## src/rtl/key_matrix_pkg.sv

```systemverilog
// Shared types and helpers for the key matrix scanner.
package key_matrix_pkg;

    typedef enum logic [1:0] {
        DRIVE,
        EVAL,
        GAP
    } scan_state_t;

    // Width of a key index for n_keys keys (at least one bit).
    function automatic int unsigned key_width(input int unsigned n_keys);
        int unsigned w;
        w = 1;
        if (n_keys > 1) w = $clog2(n_keys);
        return w;
    endfunction

    // Flat key index for row r, column c.
    function automatic int unsigned key_index(input int unsigned r,
                                              input int unsigned c,
                                              input int unsigned cols);
        return r * cols + c;
    endfunction

endpackage

```

## src/rtl/key_event_slot.sv

```systemverilog
// One-entry valid/ready holding register with a sticky overrun flag.
// A new item is accepted when the slot is empty or being drained this cycle;
// otherwise it is dropped and overrun latches.
module key_event_slot #(
    parameter int unsigned DATA_W = 8
) (
    input  logic              clk,
    input  logic              resetn,
    input  logic              in_valid,
    input  logic [DATA_W-1:0] in_data,
    output logic              out_valid,
    input  logic              out_ready,
    output logic [DATA_W-1:0] out_data,
    output logic              overrun
);

    logic accept;
    logic drop;

    // Decide whether an incoming item fits in the slot.
    always_comb begin
        accept = in_valid && (!out_valid || out_ready);
        drop   = in_valid && out_valid && !out_ready;
    end

    // Slot contents, valid flag and sticky overrun.
    always_ff @(posedge clk) begin
        if (!resetn) begin
            out_valid <= 1'b0;
            out_data  <= '0;
            overrun   <= 1'b0;
        end else begin
            if (accept) begin
                out_valid <= 1'b1;
                out_data  <= in_data;
            end else if (out_valid && out_ready) begin
                out_valid <= 1'b0;
            end
            if (drop) overrun <= 1'b1;
        end
    end

endmodule

```

## src/rtl/key_matrix_scanner.sv

```systemverilog
// Scans a ROWS x COLS key matrix one row at a time, debounces every key and
// reports debounced changes as press/release events.
module key_matrix_scanner
    import key_matrix_pkg::*;
#(
    parameter int unsigned ROWS           = 4,
    parameter int unsigned COLS           = 4,
    parameter int unsigned SETTLE_CYCLES  = 480,
    parameter int unsigned DEBOUNCE_SCANS = 4,
    localparam int unsigned KEY_W         = key_width(ROWS * COLS)
) (
    input  logic                 clk,
    input  logic                 resetn,
    output logic [ROWS-1:0]      row_oe,
    input  logic [COLS-1:0]      col_in,
    output logic [ROWS*COLS-1:0] keys,
    output logic                 evt_valid,
    input  logic                 evt_ready,
    output logic [KEY_W-1:0]     evt_key,
    output logic                 evt_press,
    output logic                 overrun
);

    localparam int unsigned NKEYS = ROWS * COLS;
    localparam int unsigned ROW_W = key_width(ROWS);
    localparam int unsigned COL_W = key_width(COLS);
    localparam int unsigned CNT_W = key_width(SETTLE_CYCLES);

    scan_state_t      state, state_next;
    logic [ROW_W-1:0] row, row_next;
    logic [COL_W-1:0] col, col_next;
    logic [CNT_W-1:0] settle_cnt, settle_next;
    logic [ROWS-1:0]  row_oe_next;
    logic             snap_load;

    logic [COLS-1:0]  col_meta, col_sync, snap;
    logic [3:0]       db_cnt [NKEYS];

    logic [KEY_W-1:0] eval_key;
    logic             cur_state;
    logic             sample;
    logic             raise;
    logic [KEY_W:0]   slot_data;

    // Two-flop synchroniser; reset value means "all released".
    always_ff @(posedge clk) begin
        if (!resetn) begin
            col_meta <= '1;
            col_sync <= '1;
        end else begin
            col_meta <= col_in;
            col_sync <= col_meta;
        end
    end

    // Scan state register; row_oe is registered alongside the state.
    always_ff @(posedge clk) begin
        if (!resetn) begin
            state      <= DRIVE;
            row        <= '0;
            col        <= '0;
            settle_cnt <= '0;
            row_oe     <= '0;
            snap       <= '0;
        end else begin
            state      <= state_next;
            row        <= row_next;
            col        <= col_next;
            settle_cnt <= settle_next;
            row_oe     <= row_oe_next;
            if (snap_load) snap <= ~col_sync;
        end
    end

    // Next-state logic. The settle count holds while row_oe is still zero,
    // which only happens in the first cycle after reset, so every row gets
    // the full settle time with its output enable actually applied.
    always_comb begin
        state_next  = state;
        row_next    = row;
        col_next    = col;
        settle_next = settle_cnt;
        snap_load   = 1'b0;
        row_oe_next = '0;
        case (state)
            DRIVE: begin
                if (row_oe != '0) begin
                    if (settle_cnt == CNT_W'(SETTLE_CYCLES - 1)) begin
                        snap_load   = 1'b1;
                        settle_next = '0;
                        col_next    = '0;
                        state_next  = EVAL;
                    end else begin
                        settle_next = settle_cnt + 1'b1;
                    end
                end
            end
            EVAL: begin
                if (col == COL_W'(COLS - 1)) begin
                    col_next   = '0;
                    state_next = GAP;
                end else begin
                    col_next = col + 1'b1;
                end
            end
            GAP: begin
                row_next   = (row == ROW_W'(ROWS - 1)) ? '0 : row + 1'b1;
                state_next = DRIVE;
            end
            default: state_next = DRIVE;
        endcase
        if (state_next != GAP) row_oe_next[row_next] = 1'b1;
    end

    // Select the key under evaluation and detect a debounced flip.
    always_comb begin
        eval_key  = KEY_W'(key_index(int'(row), int'(col), COLS));
        cur_state = keys[eval_key];
        sample    = snap[col];
        raise     = (state == EVAL) && (sample != cur_state)
                    && (db_cnt[eval_key] == 4'(DEBOUNCE_SCANS - 1));
        slot_data = {eval_key, ~cur_state};
    end

    // Per-key debounce counters and debounced key bitmap.
    always_ff @(posedge clk) begin
        if (!resetn) begin
            for (int unsigned k = 0; k < NKEYS; k++) db_cnt[k] <= '0;
            keys <= '0;
        end else if (state == EVAL) begin
            if (sample == cur_state) begin
                db_cnt[eval_key] <= '0;
            end else if (raise) begin
                db_cnt[eval_key] <= '0;
                keys[eval_key]   <= ~cur_state;
            end else begin
                db_cnt[eval_key] <= db_cnt[eval_key] + 4'd1;
            end
        end
    end

    key_event_slot #(
        .DATA_W (KEY_W + 1)
    ) u_slot (
        .clk       (clk),
        .resetn    (resetn),
        .in_valid  (raise),
        .in_data   (slot_data),
        .out_valid (evt_valid),
        .out_ready (evt_ready),
        .out_data  ({evt_key, evt_press}),
        .overrun   (overrun)
    );

endmodule

```

## config.mk

```make
export PLATFORM = asap7
export DESIGN_NAME = key_matrix_scanner
export DESIGN_NICKNAME = d
export VERILOG_FILES = /design/src/rtl/key_matrix_pkg.sv /design/src/rtl/key_event_slot.sv /design/src/rtl/key_matrix_scanner.sv
export SDC_FILE = /design/constraint.sdc
export NUM_CORES = 1
export LEC_CHECK = 0
export ABC_AREA = 1
export BUFFER_PORTS_ARGS = -buffer_cell BUFx2_ASAP7_75t_R
export CAP_MARGIN = 30
export CORE_ASPECT_RATIO = 0.5
export CORE_UTILIZATION = 30
export CORNER = TC
export DETAILED_ROUTE_END_ITERATION = 6
export GPL_ROUTABILITY_DRIVEN = 0
export REMOVE_ABC_BUFFERS = 1
export SLEW_MARGIN = 20
export SYNTH_ARGS = -nofsm -noshare
export SYNTH_HDL_FRONTEND = slang
export SYNTH_SLANG_ARGS = --single-unit
```

## constraint.sdc

```tcl
# times in ps, capacitances in fF
create_clock -name clk -period 420 [get_ports clk]
set_clock_uncertainty 5 [all_clocks]
set_input_delay 21 -clock clk [delete_from_list [all_inputs] [get_ports clk]]
set_output_delay 21 -clock clk [all_outputs]
set_load 0.5 [all_outputs]
```

## asap7_excerpts/config.mk

```make
# From asap7/config.mk (excerpt)
# A value set with ?= is a default, which the design's own settings replace.
export DONT_USE_CELLS          = *x1p*_ASAP7* *xp*_ASAP7*
export DONT_USE_CELLS          += SDF* ICG*
export IO_PLACER_H             ?= M4
export IO_PLACER_V             ?= M5
export PLACE_DENSITY ?= 0.60
export MIN_ROUTING_LAYER       ?= M2
export MIN_CLK_ROUTING_LAYER   ?= M4
export MAX_ROUTING_LAYER       ?= M7
```

## asap7_excerpts/tech.lef

```lef
# From asap7/lef/asap7_tech_1x_201209.lef (excerpt)
LAYER M1
  TYPE ROUTING ;
  DIRECTION VERTICAL ;
  PITCH 0.036 ;
  WIDTH 0.018 ;
END M1
LAYER M2
  TYPE ROUTING ;
  DIRECTION HORIZONTAL ;
  WIDTH 0.018 ;
  PITCH 0.045 0.036 ;
END M2
LAYER M3
  TYPE ROUTING ;
  DIRECTION VERTICAL ;
  PITCH 0.036 ;
  WIDTH 0.018 ;
END M3
LAYER M4
  TYPE ROUTING ;
  DIRECTION HORIZONTAL ;
  PITCH 0.048 ;
  WIDTH 0.024 ;
END M4
LAYER M5
  TYPE ROUTING ;
  DIRECTION VERTICAL ;
  PITCH 0.048 ;
  WIDTH 0.024 ;
END M5
LAYER M6
  TYPE ROUTING ;
  DIRECTION HORIZONTAL ;
  PITCH 0.064 ;
  WIDTH 0.032 ;
END M6
LAYER M7
  TYPE ROUTING ;
  DIRECTION VERTICAL ;
  PITCH 0.064 ;
  WIDTH 0.032 ;
  TYPE ROUTING ;
  DIRECTION VERTICAL ;
END M7
# From asap7/lef/asap7sc7p5t_28_R_1x_220121a.lef (excerpt)
SITE asap7sc7p5t
  CLASS CORE ;
  SIZE 0.054 BY 0.270 ;
END asap7sc7p5t
```

## asap7_excerpts/setRC.tcl

```tcl
# From asap7/setRC.tcl (excerpt)
# Resistance in kohm and capacitance in fF, per um of wire. Final timing uses extracted values instead.
set_layer_rc -layer M2 -resistance 4.62311E-02 -capacitance 1.84542E-01
set_layer_rc -layer M3 -resistance 3.63251E-02 -capacitance 1.53955E-01
set_layer_rc -layer M4 -resistance 2.03083E-02 -capacitance 1.89434E-01
set_layer_rc -layer M5 -resistance 1.93005E-02 -capacitance 1.71593E-01
set_layer_rc -layer M6 -resistance 1.18619E-02 -capacitance 1.76146E-01
set_layer_rc -layer M7 -resistance 1.25311E-02 -capacitance 1.47030E-01
set_wire_rc -signal -resistance 3.23151E-02 -capacitance 1.73323E-01
set_wire_rc -clock -resistance 5.13971E-02 -capacitance 1.44549E-01
```

## asap7_excerpts/cells.lib

```liberty
/* Parts of the Liberty data used for synthesis and timing (excerpt, values as in the source). It
   holds, for a selection of cell families, the type with the most total area after synthesis (run
   1). It also covers part of the worst setup path after layout (run 1). Some of that path's arcs
   have their delay table, with only the index points near the path's slews and loads. Further
   tables are examples, with their first few index points only. Units and nominal conditions, the
   same in each file, are given once. Everything else is left out. */
/* asap7/lib/NLDM/asap7sc7p5t_AO_RVT_TT_nldm_211120.lib.gz */
library (asap7sc7p5t_AO_RVT_TT_nldm_211120) {
  delay_model : table_lookup;
  capacitive_load_unit (1,ff);
  leakage_power_unit : "1pW";
  time_unit : "1ps";
  voltage_unit : "1V";
  nom_temperature : 25;
  nom_voltage : 0.7;
  operating_conditions (PVT_0P7V_25C) {
    process : 1;
    temperature : 25;
    voltage : 0.7;
  }
  lu_table_template (delay_template_7x7_x1) {
    variable_1 : input_net_transition;
    variable_2 : total_output_net_capacitance;
  }
  cell (AOI21x1_ASAP7_75t_R) {
    area : 0.11664;
    pin (Y) {
      direction : output;
      function : "(!A1 * !B) + (!A2 * !B)";
      timing () {
        related_pin : "A2";
        timing_sense : negative_unate;
        timing_type : combinational;
        cell_fall (delay_template_7x7_x1) {
          index_1 ("20, 40");
          index_2 ("0.72, 1.44, 2.88");
          values ( \
            "10.9649, 13.3614, 17.7008", \
            "13.8808, 16.7794, 21.8327" \
          );
        }
      }
    }
    pin (A1) {
      direction : input;
      capacitance : 1.11252;
      rise_capacitance : 1.09883;
      fall_capacitance : 1.11252;
    }
    pin (A2) {
      direction : input;
      capacitance : 0.963289;
      rise_capacitance : 0.963289;
      fall_capacitance : 0.962465;
    }
    pin (B) {
      direction : input;
      capacitance : 1.13437;
      rise_capacitance : 1.13437;
      fall_capacitance : 1.1324;
    }
  }
}
/* asap7/lib/NLDM/asap7sc7p5t_INVBUF_RVT_TT_nldm_220122.lib.gz */
library (asap7sc7p5t_INVBUF_RVT_TT_nldm_211120) {
  lu_table_template (delay_template_7x7_x1) {
    variable_1 : input_net_transition;
    variable_2 : total_output_net_capacitance;
  }
  cell (BUFx6f_ASAP7_75t_R) {
    area : 0.1458;
    pin (Y) {
      direction : output;
      function : "A";
      timing () {
        related_pin : "A";
        timing_sense : positive_unate;
        timing_type : combinational;
        cell_rise (delay_template_7x7_x1) {
          index_1 ("10, 20, 40");
          index_2 ("23.04, 46.08");
          values ( \
            "31.0416, 46.5694", \
            "34.3126, 49.7557", \
            "39.4574, 54.9336" \
          );
        }
      }
    }
    pin (A) {
      direction : input;
      capacitance : 1.20287;
      rise_capacitance : 1.20169;
      fall_capacitance : 1.20287;
    }
  }
  cell (INVx1_ASAP7_75t_R) {
    area : 0.04374;
    leakage_power () {
      value : 51.1588;
    }
    pin (Y) {
      direction : output;
      function : "!A";
    }
    pin (A) {
      direction : input;
      capacitance : 0.619928;
      rise_capacitance : 0.619928;
      fall_capacitance : 0.619647;
    }
  }
}
/* asap7/lib/NLDM/asap7sc7p5t_OA_RVT_TT_nldm_211120.lib.gz */
library (asap7sc7p5t_OA_RVT_TT_nldm_211120) {
  lu_table_template (delay_template_7x7_x1) {
    variable_1 : input_net_transition;
    variable_2 : total_output_net_capacitance;
  }
  power_lut_template (power_template_7x7_x1) {
    variable_1 : input_transition_time;
    variable_2 : total_output_net_capacitance;
  }
  cell (OAI21x1_ASAP7_75t_R) {
    area : 0.11664;
    leakage_power () {
      value : 140.085;
    }
    pin (Y) {
      direction : output;
      function : "(!A1 * !A2) + (!B)";
      timing () {
        related_pin : "A1";
        timing_sense : negative_unate;
        timing_type : combinational;
        cell_rise (delay_template_7x7_x1) {
          index_1 ("20, 40");
          index_2 ("0.72, 1.44, 2.88");
          values ( \
            "14.9952, 18.023, 23.7343", \
            "19.4931, 23.4895, 30.292" \
          );
        }
      }
      internal_power () {
        related_pin : "B";
        when : "(!A1 * A2)";
        rise_power (power_template_7x7_x1) {
          index_1 ("5, 10, 20");
          index_2 ("0.72, 1.44");
          values ( \
            "0.340016, 0.343668", \
            "0.330112, 0.336726", \
            "0.325808, 0.327741" \
          );
        }
      }
    }
    pin (A1) {
      direction : input;
      capacitance : 1.1124;
      rise_capacitance : 1.1124;
      fall_capacitance : 1.09705;
    }
    pin (A2) {
      direction : input;
      capacitance : 0.952497;
      rise_capacitance : 0.952497;
      fall_capacitance : 0.952422;
    }
    pin (B) {
      direction : input;
      capacitance : 1.25069;
      rise_capacitance : 1.24855;
      fall_capacitance : 1.25069;
    }
  }
}
/* asap7/lib/NLDM/asap7sc7p5t_SEQ_RVT_TT_nldm_220123.lib */
library (asap7sc7p5t_SEQ_RVT_TT_nldm_220123) {
  power_lut_template (passive_power_template_7x1) {
    variable_1 : input_transition_time;
  }
  cell (DFFHQNx1_ASAP7_75t_R) {
    area : 0.2916;
    leakage_power () {
      value : 229.737;
    }
    pin (QN) {
      direction : output;
      function : "IQN";
    }
    pin (CLK) {
      direction : input;
      capacitance : 0.474736;
      rise_capacitance : 0.474467;
      fall_capacitance : 0.474736;
      internal_power () {
        when : "(!D * !QN)";
        fall_power (passive_power_template_7x1) {
          index_1 ("5, 10");
          values ( \
            "0.573837, 0.570405" \
          );
        }
      }
    }
    pin (D) {
      direction : input;
      capacitance : 0.558822;
      rise_capacitance : 0.558822;
      fall_capacitance : 0.555706;
    }
    ff (IQN,IQNN) {
      clocked_on : "CLK";
      next_state : "!D";
    }
  }
}
/* asap7/lib/NLDM/asap7sc7p5t_SIMPLE_RVT_TT_nldm_211120.lib.gz */
library (asap7sc7p5t_SIMPLE_RVT_TT_nldm_211120) {
  lu_table_template (delay_template_7x7_x1) {
    variable_1 : input_net_transition;
    variable_2 : total_output_net_capacitance;
  }
  cell (NAND2x2_ASAP7_75t_R) {
    area : 0.1458;
    pin (Y) {
      direction : output;
      function : "(!A) + (!B)";
      timing () {
        related_pin : "A";
        timing_sense : negative_unate;
        timing_type : combinational;
        cell_rise (delay_template_7x7_x1) {
          index_1 ("10, 20");
          index_2 ("1.44, 2.88, 5.76");
          values ( \
            "12.0015, 14.9962, 20.89", \
            "15.6461, 18.69, 24.5359" \
          );
        }
      }
    }
    pin (A) {
      direction : input;
      capacitance : 1.92205;
      rise_capacitance : 1.92205;
      fall_capacitance : 1.84754;
    }
    pin (B) {
      direction : input;
      capacitance : 2.03952;
      rise_capacitance : 2.03814;
      fall_capacitance : 2.03952;
    }
  }
  cell (NOR2x1_ASAP7_75t_R) {
    area : 0.08748;
    leakage_power () {
      value : 82.0628;
    }
    pin (Y) {
      direction : output;
      function : "(!A * !B)";
      timing () {
        related_pin : "A";
        timing_sense : negative_unate;
        timing_type : combinational;
        cell_fall (delay_template_7x7_x1) {
          index_1 ("10, 20, 40, 80, 160");
          index_2 ("0.72, 1.44");
          values ( \
            "10.4794, 12.9493", \
            "13.661, 16.4268", \
            "18.1092, 21.9899", \
            "24.4864, 29.4085", \
            "33.0952, 39.8485" \
          );
        }
      }
    }
    pin (A) {
      direction : input;
      capacitance : 1.00136;
      rise_capacitance : 0.963743;
      fall_capacitance : 1.00136;
    }
    pin (B) {
      direction : input;
      capacitance : 1.01718;
      rise_capacitance : 1.01718;
      fall_capacitance : 1.01471;
    }
  }
  cell (OR3x1_ASAP7_75t_R) {
    area : 0.08748;
    leakage_power () {
      value : 98.7865;
    }
    pin (Y) {
      direction : output;
      function : "(A) + (B) + (C)";
    }
    pin (A) {
      direction : input;
      capacitance : 0.591509;
      rise_capacitance : 0.591509;
      fall_capacitance : 0.589412;
    }
    pin (B) {
      direction : input;
      capacitance : 0.553062;
      rise_capacitance : 0.541743;
      fall_capacitance : 0.553062;
    }
    pin (C) {
      direction : input;
      capacitance : 0.553348;
      rise_capacitance : 0.540973;
      fall_capacitance : 0.553348;
    }
  }
}
```

# Yosys cells after proc, flatten, opt, wreduce, memory -nomap -nowiden
# Memories as Yosys holds them, arrays and structs flattened.
# Index checks and enable logic that the tools add are counted.
# totals
romBits	0
mem_bits_rw	64
inputBits	7
latchBits	0
out_inout_bits	27
ff_bits	54
n_memories	1
elab_cells	104
# mem_list
name	words	word_bits	read_ports	rd_clocked_by_memory_dff	wr	line_no	rtl
db_cnt	16	4	1	0	16	key_matrix_scanner.sv:37	logic [3:0] db_cnt [NKEYS];
# classes
mux	45
n_mul	0
n_div	0
n_bitwise	5
n_shift	0
n_eq_ne	11
magnitude_cmp	5
reduce_logical	20
n_addsub	5
# ops
operator	count
2-to-1 mux 1 bit	25
bitwise mux 16 bit	1
2-to-1 mux 2 bit	8
2-to-1 mux 4 bit	4
adder 9 x 1 -> 9 bit (second input constant)	1
equality test 9 bit (second input constant)	1
2-to-1 mux 9 bit	1
logical AND 1 bit	8
one-hot mux 2 bit (2 select lines)	2
equality test 2 bit (second input constant)	3
< comparator 2 x 3 -> 1 bit (second input constant)	2
!= test 2 bit (second input constant)	3
AND reduction 3 bit	2
< comparator 4 x 5 -> 1 bit (second input constant)	1
adder 2 x 1 -> 2 bit (second input constant)	2
adder 4 x 1 -> 4 bit (second input constant)	1
adder 4 x 2 -> 4 bit	1
binary-select mux 1 bit (select 4 bit)	1
demux 1 bit (select 4 bit)	1
equality test 4 x 2 -> 1 bit (second input constant)	1
>= comparator 4 x 1 -> 1 bit (second input constant)	1
inverter 4 bit	1
AND reduction 2 bit	2
nonzero test 2 bit	2
other kinds (13)	16

# Depth between registers and ports, before layout
# Gate-level depths: netlist (run 1).
# logic_depth
ltp_word	15
depth_mapped	15
depth_no_buf	11

# Hierarchy
# A second synthesis (run 1) with hierarchy kept.
# hier_totals
hier_cells	795
hier_area_um2	97.351
# modules_own_cells
module	cells_per_inst	area_each_um2	instances
key_matrix_scanner	759	92.627	1
key_event_slot	36	4.724	1

# Worst setup path after synthesis (run 1)
# OpenSTA, ideal clock, no wires.
# synth_path
path_type	reg-to-reg
start	reg col[0]
end	mem db_cnt[10][3]
setup_time_ps	21.5
arrival_ps	351.0
slack_ps	42.6
path_stages_with_launch	15
t_required_ps	393.5
synth_period_minus_slack_ps	377.4
path_cell_list	DFFHQNx1 -> INVx4 -> BUFx12f -> BUFx12f -> NOR2x1 -> OAI21x1 -> AOI21x1 -> NOR2x2 -> NAND2x2 -> NOR2x1 -> OAI21x1 -> NOR2x2 -> OAI21x1 -> BUFx6f -> OAI21x1
# synth_rtl
element	line_no	rtl
from (decl)	key_matrix_scanner.sv:31	logic [COL_W-1:0] col, col_next;
from (signal assigned)	key_matrix_scanner.sv:68	col <= col_next;
to (decl)	key_matrix_scanner.sv:37	

# Worst setup path after layout (run 1)
# layout_path
start	reg col[0]
end	reg u_slot.out_data[2]
# layout_between
elab_chain_len	7
# layout_lines
element	line_no	rtl
adder 4 x 2 -> 4 bit	key_matrix_pkg.sv:22	return r * cols + c;
binary-select mux 1 bit (select 4 bit)	key_matrix_scanner.sv:118	cur_state = keys[eval_key];
2-to-1 mux 1 bit (implied by the code)	key_matrix_scanner.sv:118	
!= test 1 bit	key_matrix_scanner.sv:120	raise = (state == EVAL) && (sample != cur_state)
logical AND 1 bit	key_matrix_scanner.sv:120	
logical AND 1 bit	key_matrix_scanner.sv:121	&& (db_cnt[eval_key] == 4'(DEBOUNCE_SCANS - 1));
logical AND 1 bit	key_event_slot.sv:22	accept = in_valid && (!out_valid || out_ready);
to (signal assigned)	key_event_slot.sv:35	out_data <= in_data;
to (decl)	key_event_slot.sv:13	output logic [DATA_W-1:0] out_data,
# Several ways; a longest one is shown, not always the timed one. The select of a mux whose other input is x is not followed.
# A chain may end at the register's enable or synchronous reset.

# Cells and area after synthesis (run 1), for the excerpt's cell types
# synth_cell_usage
lib_cell	count	area_um2
DFFHQNx1	118	34.409
OAI21x1	124	14.463
NOR2x1	92	8.048
OR3x1	66	5.774
INVx1	105	4.593
AOI21x1	39	4.549
NAND2x2	8	1.166
BUFx6f	5	0.729
types not in the excerpt (21)	231	24.844
total	788	98.575

# Cell delays on the worst setup path of the routed design (run 1)
# Extracted parasitics: loads include the wires, and delays are computed at the effective capacitance, not at the whole load.
# layout_launch
path_type	reg-to-reg
launch_clk_at_ps	79.3
# layout_arcs
lib_cell	pins	edge_in_out	input_wire_delay_ps	input_transition_ps	fanout	load_fF	cell_delay_ps	out_arrival_ps
DFFHQNx2	CLK -> QN	rise -> rise	0.0	11.9	3	4.86	68.2	147.5
BUFx6f	A -> Y	rise -> rise	0.2	38.8	39	42.51	43.5	191.3
NOR2x1	A -> Y	rise -> fall	18.8	93.3	1	1.35	30.5	240.5
OAI21x1	A1 -> Y	fall -> rise	0.1	31.0	1	1.08	19.2	259.8
AOI21x1	A2 -> Y	rise -> fall	0.1	23.3	1	1.09	12.7	272.6
NOR2x1	A -> Y	fall -> rise	0.1	21.8	1	2.35	20.5	293.2
NAND2x2	B -> Y	rise -> fall	0.4	26.7	3	3.69	15.9	309.5
NAND2x2	A -> Y	fall -> rise	0.2	19.3	4	4.94	22.4	332.1
NOR2x2	A -> Y	rise -> fall	0.3	29.8	4	4.70	22.4	354.9
BUFx6f	A -> Y	fall -> fall	0.3	25.6	13	18.38	31.5	386.7
NAND3x2	B -> Y	fall -> rise	2.1	29.2	10	8.34	35.2	424.0
AND2x2	B -> Y	rise -> rise	0.6	51.2	1	0.99	29.9	454.5
NOR2x1	A -> Y	rise -> fall	0.0	10.9	1	0.64	10.5	465.0
# layout_path_end
arrival_ps	465.1
t_required_ps	481.6
slack_ps	16.5

==> results of run 1 <==
final timing paths:
check,startpoint,endpoint,cells after the start
worst max-delay path,col[0],u_slot.out_data[2],12
worst max register to register,col[0],u_slot.out_data[2],12
worst min register to register,col_meta[2],col_sync[2],1
worst min-delay path,resetn,col_sync[3],5
repair_timing:
action,in CTS,in global routing
setup endpoints to repair,0,36
hold buffers,18,0
endpoints found under the hold margin,11,0
resized for setup,0,2
stage by stage:
step	hold slack (ps)	setup TNS [ps]	std cells	setup WS, ps
2_1_floorplan	10.7	-27054	749	-325
3_3_place_gp	40.9	0	919	23.8
3_5_place_dp	41.3	0	919	20.7
4_1_cts	5.40	0	969	16.8
5_1_grt	8.93	0	969	2.35
6_report	7.88	0	969	16.5
flip-flops by register name (all words and copies together) (netlist names), 2 cells and up:
signal and count:
db_cnt 64, keys 16, settle_cnt 9, u_slot.out_data 5
col_meta 4, col_sync 4, row_oe 4, snap 4
col 2, row 2, state 2
worst max-delay path, stage by stage, from the launching register on:
cell and delay, ps:
DFFHQNx2 68, BUFx6f 44, NOR2x1 30, OAI21x1 19
AOI21x1 13, NOR2x1 21, NAND2x2 16, NAND2x2 22
NOR2x2 22, BUFx6f 31, NAND3x2 35, AND2x2 30
NOR2x1 11
metal layers:
metal | GRT usage (%) | up-vias | share of wire (%)
M3 | 12.7 | 249 | 51
M4 | 1.46 | 53 | 5.3
M1 | - | 2615 | -
M5 | 1.41 | 0 | 2.1
M6 | 0 | 0 | 0
M2 | 13.9 | 3640 | 42
M7 | 0 | - | 0
logic make-up (layout without fill, tap and decap cells):
group                     after synthesis  in the layout
buffers and inverters                 151            214
AOI/OAI and AO/OA                     179            179
DFF                                   118            118
and+or+nand+nor                       336            336
xor gates and xnor gates                4              4
layout make-up:
class / count / share of cell area (%)
Clock buffer: 27 / 7.75
Clock inverter: 5 / 0.665
Inverter: 112 / 4.54
Multi-Input combinational cell: 519 / 48.0
Sequential cell: 118 / 30.8
Tap cell: 118 / 3.08
Timing Repair Buffer: 70 / 5.18
cells in the mapped netlist:
library cell	n
AND4x1	1
NOR2x1	92
OA211x2	5
BUFx12f	11
NAND3x1	18
AO21x1	3
INVx2	5
NOR3x1	1
BUFx6f	5
BUFx2	15
OR2x2	19
AND2x2	51
BUFx4f	7
INVx1	105
NAND2x2	8
AND5x1	1
INVx4	2
XOR2x2	4
NOR2x2	11
NAND3x2	1
AND3x1	16
OAI21x1	124
BUFx3	1
OR3x1	66
AOI22x1	1
OA21x2	7
AOI21x1	39
DFFHQNx1	118
NAND2x1	51
power breakdown:
part,switching [mW],total (mW),internal (mW)
logic,0.0106,0.0178,0.00709
clock network,0.182,0.635,0.453
registers,0.000863,0.338,0.337
total,0.194,0.990,0.797
==> qor.txt, run 1 <==
H-tree depth: 4
PwrDens: 8860 nW/um^2
crit path capture type: register
CTS tree: done
Final Max Tran Viols: 0
DP Area: 101 sq um
Post-Syn Area: 98.6 sq um
area leader, netlist: DFFHQNx1
worst path required time: 482 ps
Compound-Gate Fraction of Synth Area: 21.0%
Period minus WS final: 403 ps
Yosys cell types: 29
pin count of the biggest net entering global routing: 40
sequential cell area: 34.4 sq um
leading post-synthesis cells by cell area: DFFHQNx1 (35%), OAI21x1 (15%), NOR2x1 (8.2%)
relative slew slack: 54.4%
Die ar.: 409 sq um
share of the synthesized area in the top cell type: 34.9%
number of post-CTS setup repair buffers: 0
CTS root buf: BUFx8
IO Port Bufs: 33
ANT cells: 0
clock buffer depth: 2
area delta synth->final: 13.4%
most common cell after layout, fill and taps aside: OAI21x1
wl on M2: 820 um
Cell Rows: 47
# nets final: 845
Critical Path Start Type: register
# setup viols final: 0
global-route wire length before repair: 3150 um
Pwr Total: 0.990 mW
unrepaired setup endpoints after global routing: false
sequential fraction of the synthesis area: 34.9%
WL M4: 103 um
multi-input logic area: 53.6 sq um
Residual DRC: 0
Sink Count: 118
DR WL/cell: 2.02 um
critical path type: register to register
min-delay worst type: primary input to register
detailed-placement wirelength estimate: 1430 um
Clock Latency Late Sink: 85 ps
Worst EP arrival: 465 ps
slew of the pin with the lowest slew margin: 146 ps
Starting Density: 30.3%
LEAKAGE: 111 nW
outcome: finished, final reports clean
final hold violation count: 0
Initial DRC Count: 76
Ports: 34
fraction of layout cells with a size suffix above 1: 25.6%
vias per inst: 6.77
core area: 325 sq um
largest family of logic cells by synthesized area: simple AND/OR/NAND/NOR gates
max cap viols: 0
Highest Clock Rate: 2480 MHz
GRT Util Overall: 6.11%
worst vdd rail ir drop: 0.00383 V
Die X-Extent: 27.6 um
Layout Utilization: 34.4%
crit-path max FO: 39
final period utilization: 96.1%
Vias: 6557
vias in the first global route: 6224
Fill cells: 1486
Die Y: 14.8 um
syn_area_per_cell: 0.125 sq um
commonest cells after routing, fill and taps aside: OAI21x1 (124), DFFHQNx1 (117), INVx1 (104)
simple-gate share of the synthesized area: 32.6%
number of synthesized register bits: 118
Post-DRT Antenna Nets: 0
yosys warns: 1
XOR/XNOR Fraction of Synth Area: 0.651%
clock-pin slew on the worst setup and hold paths: 15 ps
CTS buffer count: 17
drt first pass iters: 2
grt ovf: 0
Syn Inst Count: 788
fin area: 112 sq um
Reg2Reg Setup Slack: 17 ps
DRT Wirelength: 1960 um
M3 WL post-DR: 993 um
adder-cell share of the synthesized area: 0%
Power figures use the tool's default switching activity.
==> run 2: changes to the inputs <==
--- a/config.mk
+++ b/config.mk
@@ -13,6 +13,8 @@
 export CORNER = TC
 export DETAILED_ROUTE_END_ITERATION = 6
 export GPL_ROUTABILITY_DRIVEN = 0
+export PLACE_DENSITY_LB_ADDON = 0.08
+export RECOVER_POWER = 25
 export REMOVE_ABC_BUFFERS = 1
 export SLEW_MARGIN = 20
 export SYNTH_ARGS = -nofsm -noshare
==> run 2 against run 1 <==
Against the previous run:
- core utilization is 0.14 points higher
- via count decreased by 1.0%
- sequential power hardly changed
- highest routed layer unchanged
==> qor.txt, run 2 (same netlist as run 1, synthesis figures left out) <==
outcome: finished, final reports clean
Pint: 0.750 mW (-5.9%)
vias in the first global route: 6022 (-3.2%)
crit path capture type: register
Ports: 34 (unchanged)
DR WL/cell: 2.23 um (+10%)
# setup viols final: 0 (unchanged)
max incr delay on CP: 70 ps (+2 ps)
Residual DRC: 0 (unchanged)
drt first pass iters: 3 (+1)
DP Cell Count: 925 (+0.65%)
pin count of the biggest net entering global routing: 46 (+15%)
detailed-placement wirelength estimate: 1580 um (+10%)
Critical Path Start Type: register
Initial DRC Count: 71 (-6.6%)
grt ovf: 0 (unchanged)
CTS tree: done
Highest Clock Rate: 2470 MHz (-0.33%)
Period minus WS final: 405 ps (+1.35 ps)
wl on M2: 1070 um (+31%)
DRT Wirelength: 2200 um (+12%)
unrepaired setup endpoints after global routing: false
clock-pin slew on the worst setup and hold paths: 13 ps (-2 ps)
max cap viols: 0 (unchanged)
critical path's most frequent cell: NOR2x2
Die X-Extent: 27.6 um (unchanged)
final hold violation count: 0 (unchanged)
combinational share of power: 1.9% (about the same)
Pwr Total: 0.936 mW (-5.5%)
crit-path max FO: 45 (+15%)
final period utilization: 96.4% (+0.32 points)
Layout Utilization: 34.5% (+0.14 points)
Vias: 6490 (-1.0%)
Min Hold Slack: 4.99 ps (-2.89 ps)
WL M4: 87 um (-16%)
# nets final: 860 (+1.8%)
DP Area: 101 sq um (+0.54%)
Most flops, register: db_cnt
M3 WL post-DR: 999 um (+0.60%)
PwrDens: 8340 nW/um^2 (-5.9%)
Sink Count: 118 (unchanged)
Clock power frac: 61.9% (-2.2 points)
Cell Chain, Critical Path: BUFx10 -> OR2x2 -> AOI21x1 -> OAI21x1 -> NAND2x1 -> NOR2x2 -> NAND2x2 -> NOR2x2 -> BUFx3 -> NAND3x2 -> AND2x2 -> NOR2x1
leading registers by flop count: db_cnt (64), keys (16), settle_cnt (9)
CTS root buf: BUFx8
sequential share of power: 36.1% (+2.0 points)
pre-CTS WS: 18.1 ps (-2.61 ps)
commonest cells after routing, fill and taps aside: OAI21x1 (124), DFFHQNx1 (116), INVx1 (105)
Starting Density: 30.3% (unchanged)
CTS buffer count: 17 (unchanged)
Crit path max-delay family: simple AND/OR/NAND/NOR gates
clock buffer depth: 2 (unchanged)
switching pwr: 0.186 mW (-3.9%)
global-route wire length before repair: 3330 um (+5.4%)
min-delay worst type: primary input to register
Non-Filler Instances: 984 (+1.5%)
IO Port Bufs: 33 (unchanged)
LEAKAGE: 113 nW (+1.7%)
relative slew slack: 32.7% (-22 points)
worst path bufs/invs: 2 (unchanged)
critical path type: register to register
most common cell after layout, fill and taps aside: OAI21x1
Final Max Tran Viols: 0 (unchanged)
Worst EP arrival: 470 ps (+5 ps)
slew of the pin with the lowest slew margin: 215 ps (+69.5 ps)
core area: 325 sq um (unchanged)
vias per inst: 6.60 (-2.5%)
fin area: 112 sq um (+0.42%)
Die Y: 14.8 um (unchanged)
crit path max-delay cell type: DFFHQNx2
worst vdd rail ir drop: 0.00282 V (-26%)
Post-DRT Antenna Nets: 0 (unchanged)
area delta synth->final: 13.8%
setup tns final: 0 ps (unchanged)
H-tree depth: 4 (unchanged)
Clock Latency Late Sink: 80 ps (-5 ps)
GRT Util Overall: 6.83% (+0.72 points)
max reg flops: 64 (unchanged)
worst setup margin: 15.2 ps (-1.35 ps)
Die ar.: 409 sq um (unchanged)
Cell Rows: 47 (unchanged)
ANT cells: 0 (unchanged)
switch share: 19.9% (+0.33 points)
fraction of layout cells with a size suffix above 1: 26.8% (+1.2 points)
worst path required time: 486 ps (+4 ps)
run 2: worst min-delay path, cell delays in order:
cell	delay, ps
BUFx2	13
BUFx2	16
BUFx2	16
NOR2x1	12
NAND2x1	15
AOI21x1	9
run 2: cell type report:
type | count | area (sq um)
clock inverters | 6 | 0.467
repair buffers | 84 | 7.16
clock buffers | 26 | 7.86
fillers | 1615 | 213
well taps | 118 | 3.44
flip-flops and latches | 118 | 34.4
multi-input cells | 520 | 53.8
inverters | 112 | 5.06
run 2: path summary, 6_finish.rpt:
check / from / endpoint / slack (ps) / depth (start not counted)
setup / recovery: col[0] / u_slot.out_data[2] / 15 / 12
hold reg to reg: col_meta[1] / col_sync[1] / 35 / 1
setup reg to reg: col[0] / u_slot.out_data[2] / 15 / 12
hold / removal: evt_ready / u_slot.overrun / 5 / 6
run 2: repair_timing:
| action | in CTS | in global routing |
|---|---|---|
| gates resized for setup | 0 | 3 |
| setup buffers | 0 | 8 |
| endpoints found under the setup margin | 0 | 21 |
| hold endpoints to repair | 12 | 0 |
| hold buffers | 18 | 0 |
run 2: per-layer routing:
metal | global-route usage (%) | vias to the layer above | share of wire (%)
M7 | 0 | - | 0
M6 | 0 | 0 | 0
M5 | 1.36 | 0 | 1.5
M4 | 2.44 | 45 | 4.0
M3 | 12.5 | 161 | 46
M2 | 17.0 | 3638 | 49
M1 | - | 2646 | -
run 2: power by group through the flow:
| stage | sequential [mW] | combinational, mW | clock (mW) |
|---|---|---|---|
| floorplan | 0.347 | 0.00896 | 0 |
| global placement | 0.347 | 0.0153 | 0 |
| detailed placement | 0.347 | 0.0155 | 0 |
| CTS | 0.338 | 0.0182 | 0.587 |
| global route | 0.337 | 0.0195 | 0.601 |
| finish | 0.338 | 0.0181 | 0.580 |
==> run 3: changes to the inputs <==
--- a/config.mk
+++ b/config.mk
@@ -8,7 +8,7 @@
 export ABC_AREA = 1
 export BUFFER_PORTS_ARGS = -buffer_cell BUFx2_ASAP7_75t_R
 export CAP_MARGIN = 30
-export CORE_ASPECT_RATIO = 0.5
+export CORE_ASPECT_RATIO = 1.1
 export CORE_UTILIZATION = 30
 export CORNER = TC
 export DETAILED_ROUTE_END_ITERATION = 6
==> run 3 against run 2 <==
Against the previous run:
- hold slack improved by 10 ps
- die area is 1.1% lower
- total power down 22%
- sequential power about the same
- core utilization decreased by 1.3 points
- fmax grew 0.81%
- non-clock buffer count is 12 lower
- final cell count increased by 0.91%
- highest routed layer unchanged
- largest power group unchanged
- sequential share of layout area rose by 1.1 points
- critical path type unchanged
==> qor.txt, run 3 (same netlist as run 1, synthesis figures left out) <==
GRT Util Overall: 6.68% (-0.15 points)
crit-path max FO: 29 (-36%)
leading registers by flop count: db_cnt (64), keys (16), settle_cnt (9)
final hold violation count: 0 (unchanged)
Most flops, register: db_cnt
area delta synth->final: 9.84%
DP Area: 102 sq um (+0.20%)
setup tns final: 0 ps (unchanged)
most common cell after layout, fill and taps aside: OAI21x1
DR WL/cell: 2.11 um (-5.3%)
CTS root buf: BUFx4
Die X-Extent: 19.3 um (-30%)
Layout Utilization: 33.3% (-1.3 points)
Hold Crit Depth: 7 (+1)
crit path max-delay cell type: DFFHQNx2
critical path type: register to register
LEAKAGE: 104 nW (-7.5%)
# nets final: 847 (-1.5%)
outcome: finished, final reports clean
ANT cells: 0 (unchanged)
fin area: 108 sq um (-3.5%)
Ports: 34 (unchanged)
Initial DRC Count: 89 (+25%)
worst path required time: 492 ps (+6 ps)
CTS buffer count: 17 (unchanged)
max cap viols: 0 (unchanged)
crit path capture type: register
grt ovf: 0 (unchanged)
Post-DRT Antenna Nets: 0 (unchanged)
min-delay worst type: primary input to register
critical path's most frequent cell: NOR2x2
pin count of the biggest net entering global routing: 73 (+59%)
Period minus WS final: 402 ps (-3.24 ps)
core area: 326 sq um (+0.23%)
Clock Latency Late Sink: 86 ps (+6 ps)
Cell Chain, Critical Path: BUFx6f -> OR2x2 -> AOI21x1 -> OAI21x1 -> NAND2x1 -> NOR2x2 -> NAND2x2 -> NOR2x2 -> BUFx4f -> NAND3x1 -> AND2x2 -> NOR2x1
Die ar.: 405 sq um (-1.1%)
Register-to-Register Path Depth: 12 (unchanged)
WL M4: 116 um (+33%)
Highest Clock Rate: 2490 MHz (+0.81%)
Starting Density: 30.3% (-0.071 points)
global-route wire length before repair: 3290 um (-1.2%)
slew of the pin with the lowest slew margin: 302 ps (+86.4 ps)
Non-Filler Instances: 993 (+0.91%)
max reg flops: 64 (unchanged)
unrepaired setup endpoints after global routing: false
Sink Count: 118 (unchanged)
worst setup margin: 18.4 ps (+3.24 ps)
max incr delay on CP: 73 ps (+3 ps)
worst path bufs/invs: 2 (unchanged)
commonest cells after routing, fill and taps aside: OAI21x1 (124), DFFHQNx1 (116), INVx1 (104)
vias per inst: 6.49 (-1.5%)
final period utilization: 95.6% (-0.77 points)
H-tree depth: 4 (unchanged)
fraction of layout cells with a size suffix above 1: 25.8% (-1.0 points)
Vias: 6449 (-0.63%)
Cell Rows: 70 (+49%)
Final Max Tran Viols: 0 (unchanged)
Worst EP arrival: 473 ps (+3 ps)
IO Port Bufs: 33 (unchanged)
pre-CTS WS: 19.6 ps (+1.58 ps)
CTS tree: done
M3 WL post-DR: 1050 um (+4.9%)
clock-pin slew on the worst setup and hold paths: 15 ps (+2 ps)
relative slew slack: 5.69% (-27 points)
detailed-placement wirelength estimate: 1530 um (-3.0%)
worst vdd rail ir drop: 0.00241 V (-15%)
wl on M2: 896 um (-16%)
Critical Path Start Type: register
Crit path max-delay family: simple AND/OR/NAND/NOR gates
DRT Wirelength: 2100 um (-4.4%)
Residual DRC: 0 (unchanged)
vias in the first global route: 6245 (+3.7%)
Die Y: 21.0 um (+42%)
drt first pass iters: 3 (unchanged)
PwrDens: 6730 nW/um^2 (-19%)
clock buffer depth: 2 (unchanged)
# setup viols final: 0 (unchanged)
DP Cell Count: 942 (+1.8%)
Levels on crit path: 12 (unchanged)
-- run 3: where the power goes --
group | leakage [nW] | internal, mW | switching, mW
combinational | 71.2 | 0.00684 | 0.0107
sequential | 25.9 | 0.336 | 0.000857
clock | 7.32 | 0.232 | 0.143
-- run 3: metrics by stage --
stage                     hold WS (ps)  total power [mW]
final                             15.2             0.729
after global routing              11.0             0.748
after CTS                        0.501             0.735
after detailed placement          41.3             0.362
after global placement            41.3             0.362
after floorplan                   10.7             0.356
-- run 3: cell type report --
cell class / instances / area (sq um)
Clock buffer: 27 / 4.80
Fill cell: 1593 / 217
Sequential cell: 118 / 34.4
Timing Repair Buffer: 72 / 6.02
Tap cell: 140 / 4.08
Multi-Input combinational cell: 519 / 53.5
Clock inverter: 5 / 0.365
Inverter: 112 / 5.07
-- run 3: repair_timing --
item | 4_1_cts | 5_1_grt
setup buffers | 0 | 0
gates resized for setup | 0 | 2
endpoints found under the setup margin | 0 | 7
endpoints found under the hold margin | 6 | 2
hold buffers | 17 | 2
-- run 3: worst paths after layout --
| kind | end | slack (ps) | startpoint |
|---|---|---|---|
| worst max-delay path | keys[9] | 18 | col[0] |
| worst max register to register | keys[9] | 18 | col[0] |
| worst min register to register | col_sync[1] | 38 | col_meta[1] |
| worst min-delay path | u_slot.overrun | 15 | evt_ready |
-- run 3: per-layer routing --
metal	up-vias	part of all wire [%]	GRT usage, %
M1	2620	-	-
M4	36	5.5	1.81
M3	213	50	13.6
M2	3580	43	15.2
M6	0	0	0
M7	-	0	0
M5	0	1.8	1.94
-- run 3: worst reg2reg max path, delay by kind of cell (launching register included) --
kind	cells	stage delay, ps
compound gates	2	30
buf+inv	2	78
flops	1	73
simple gates	8	208
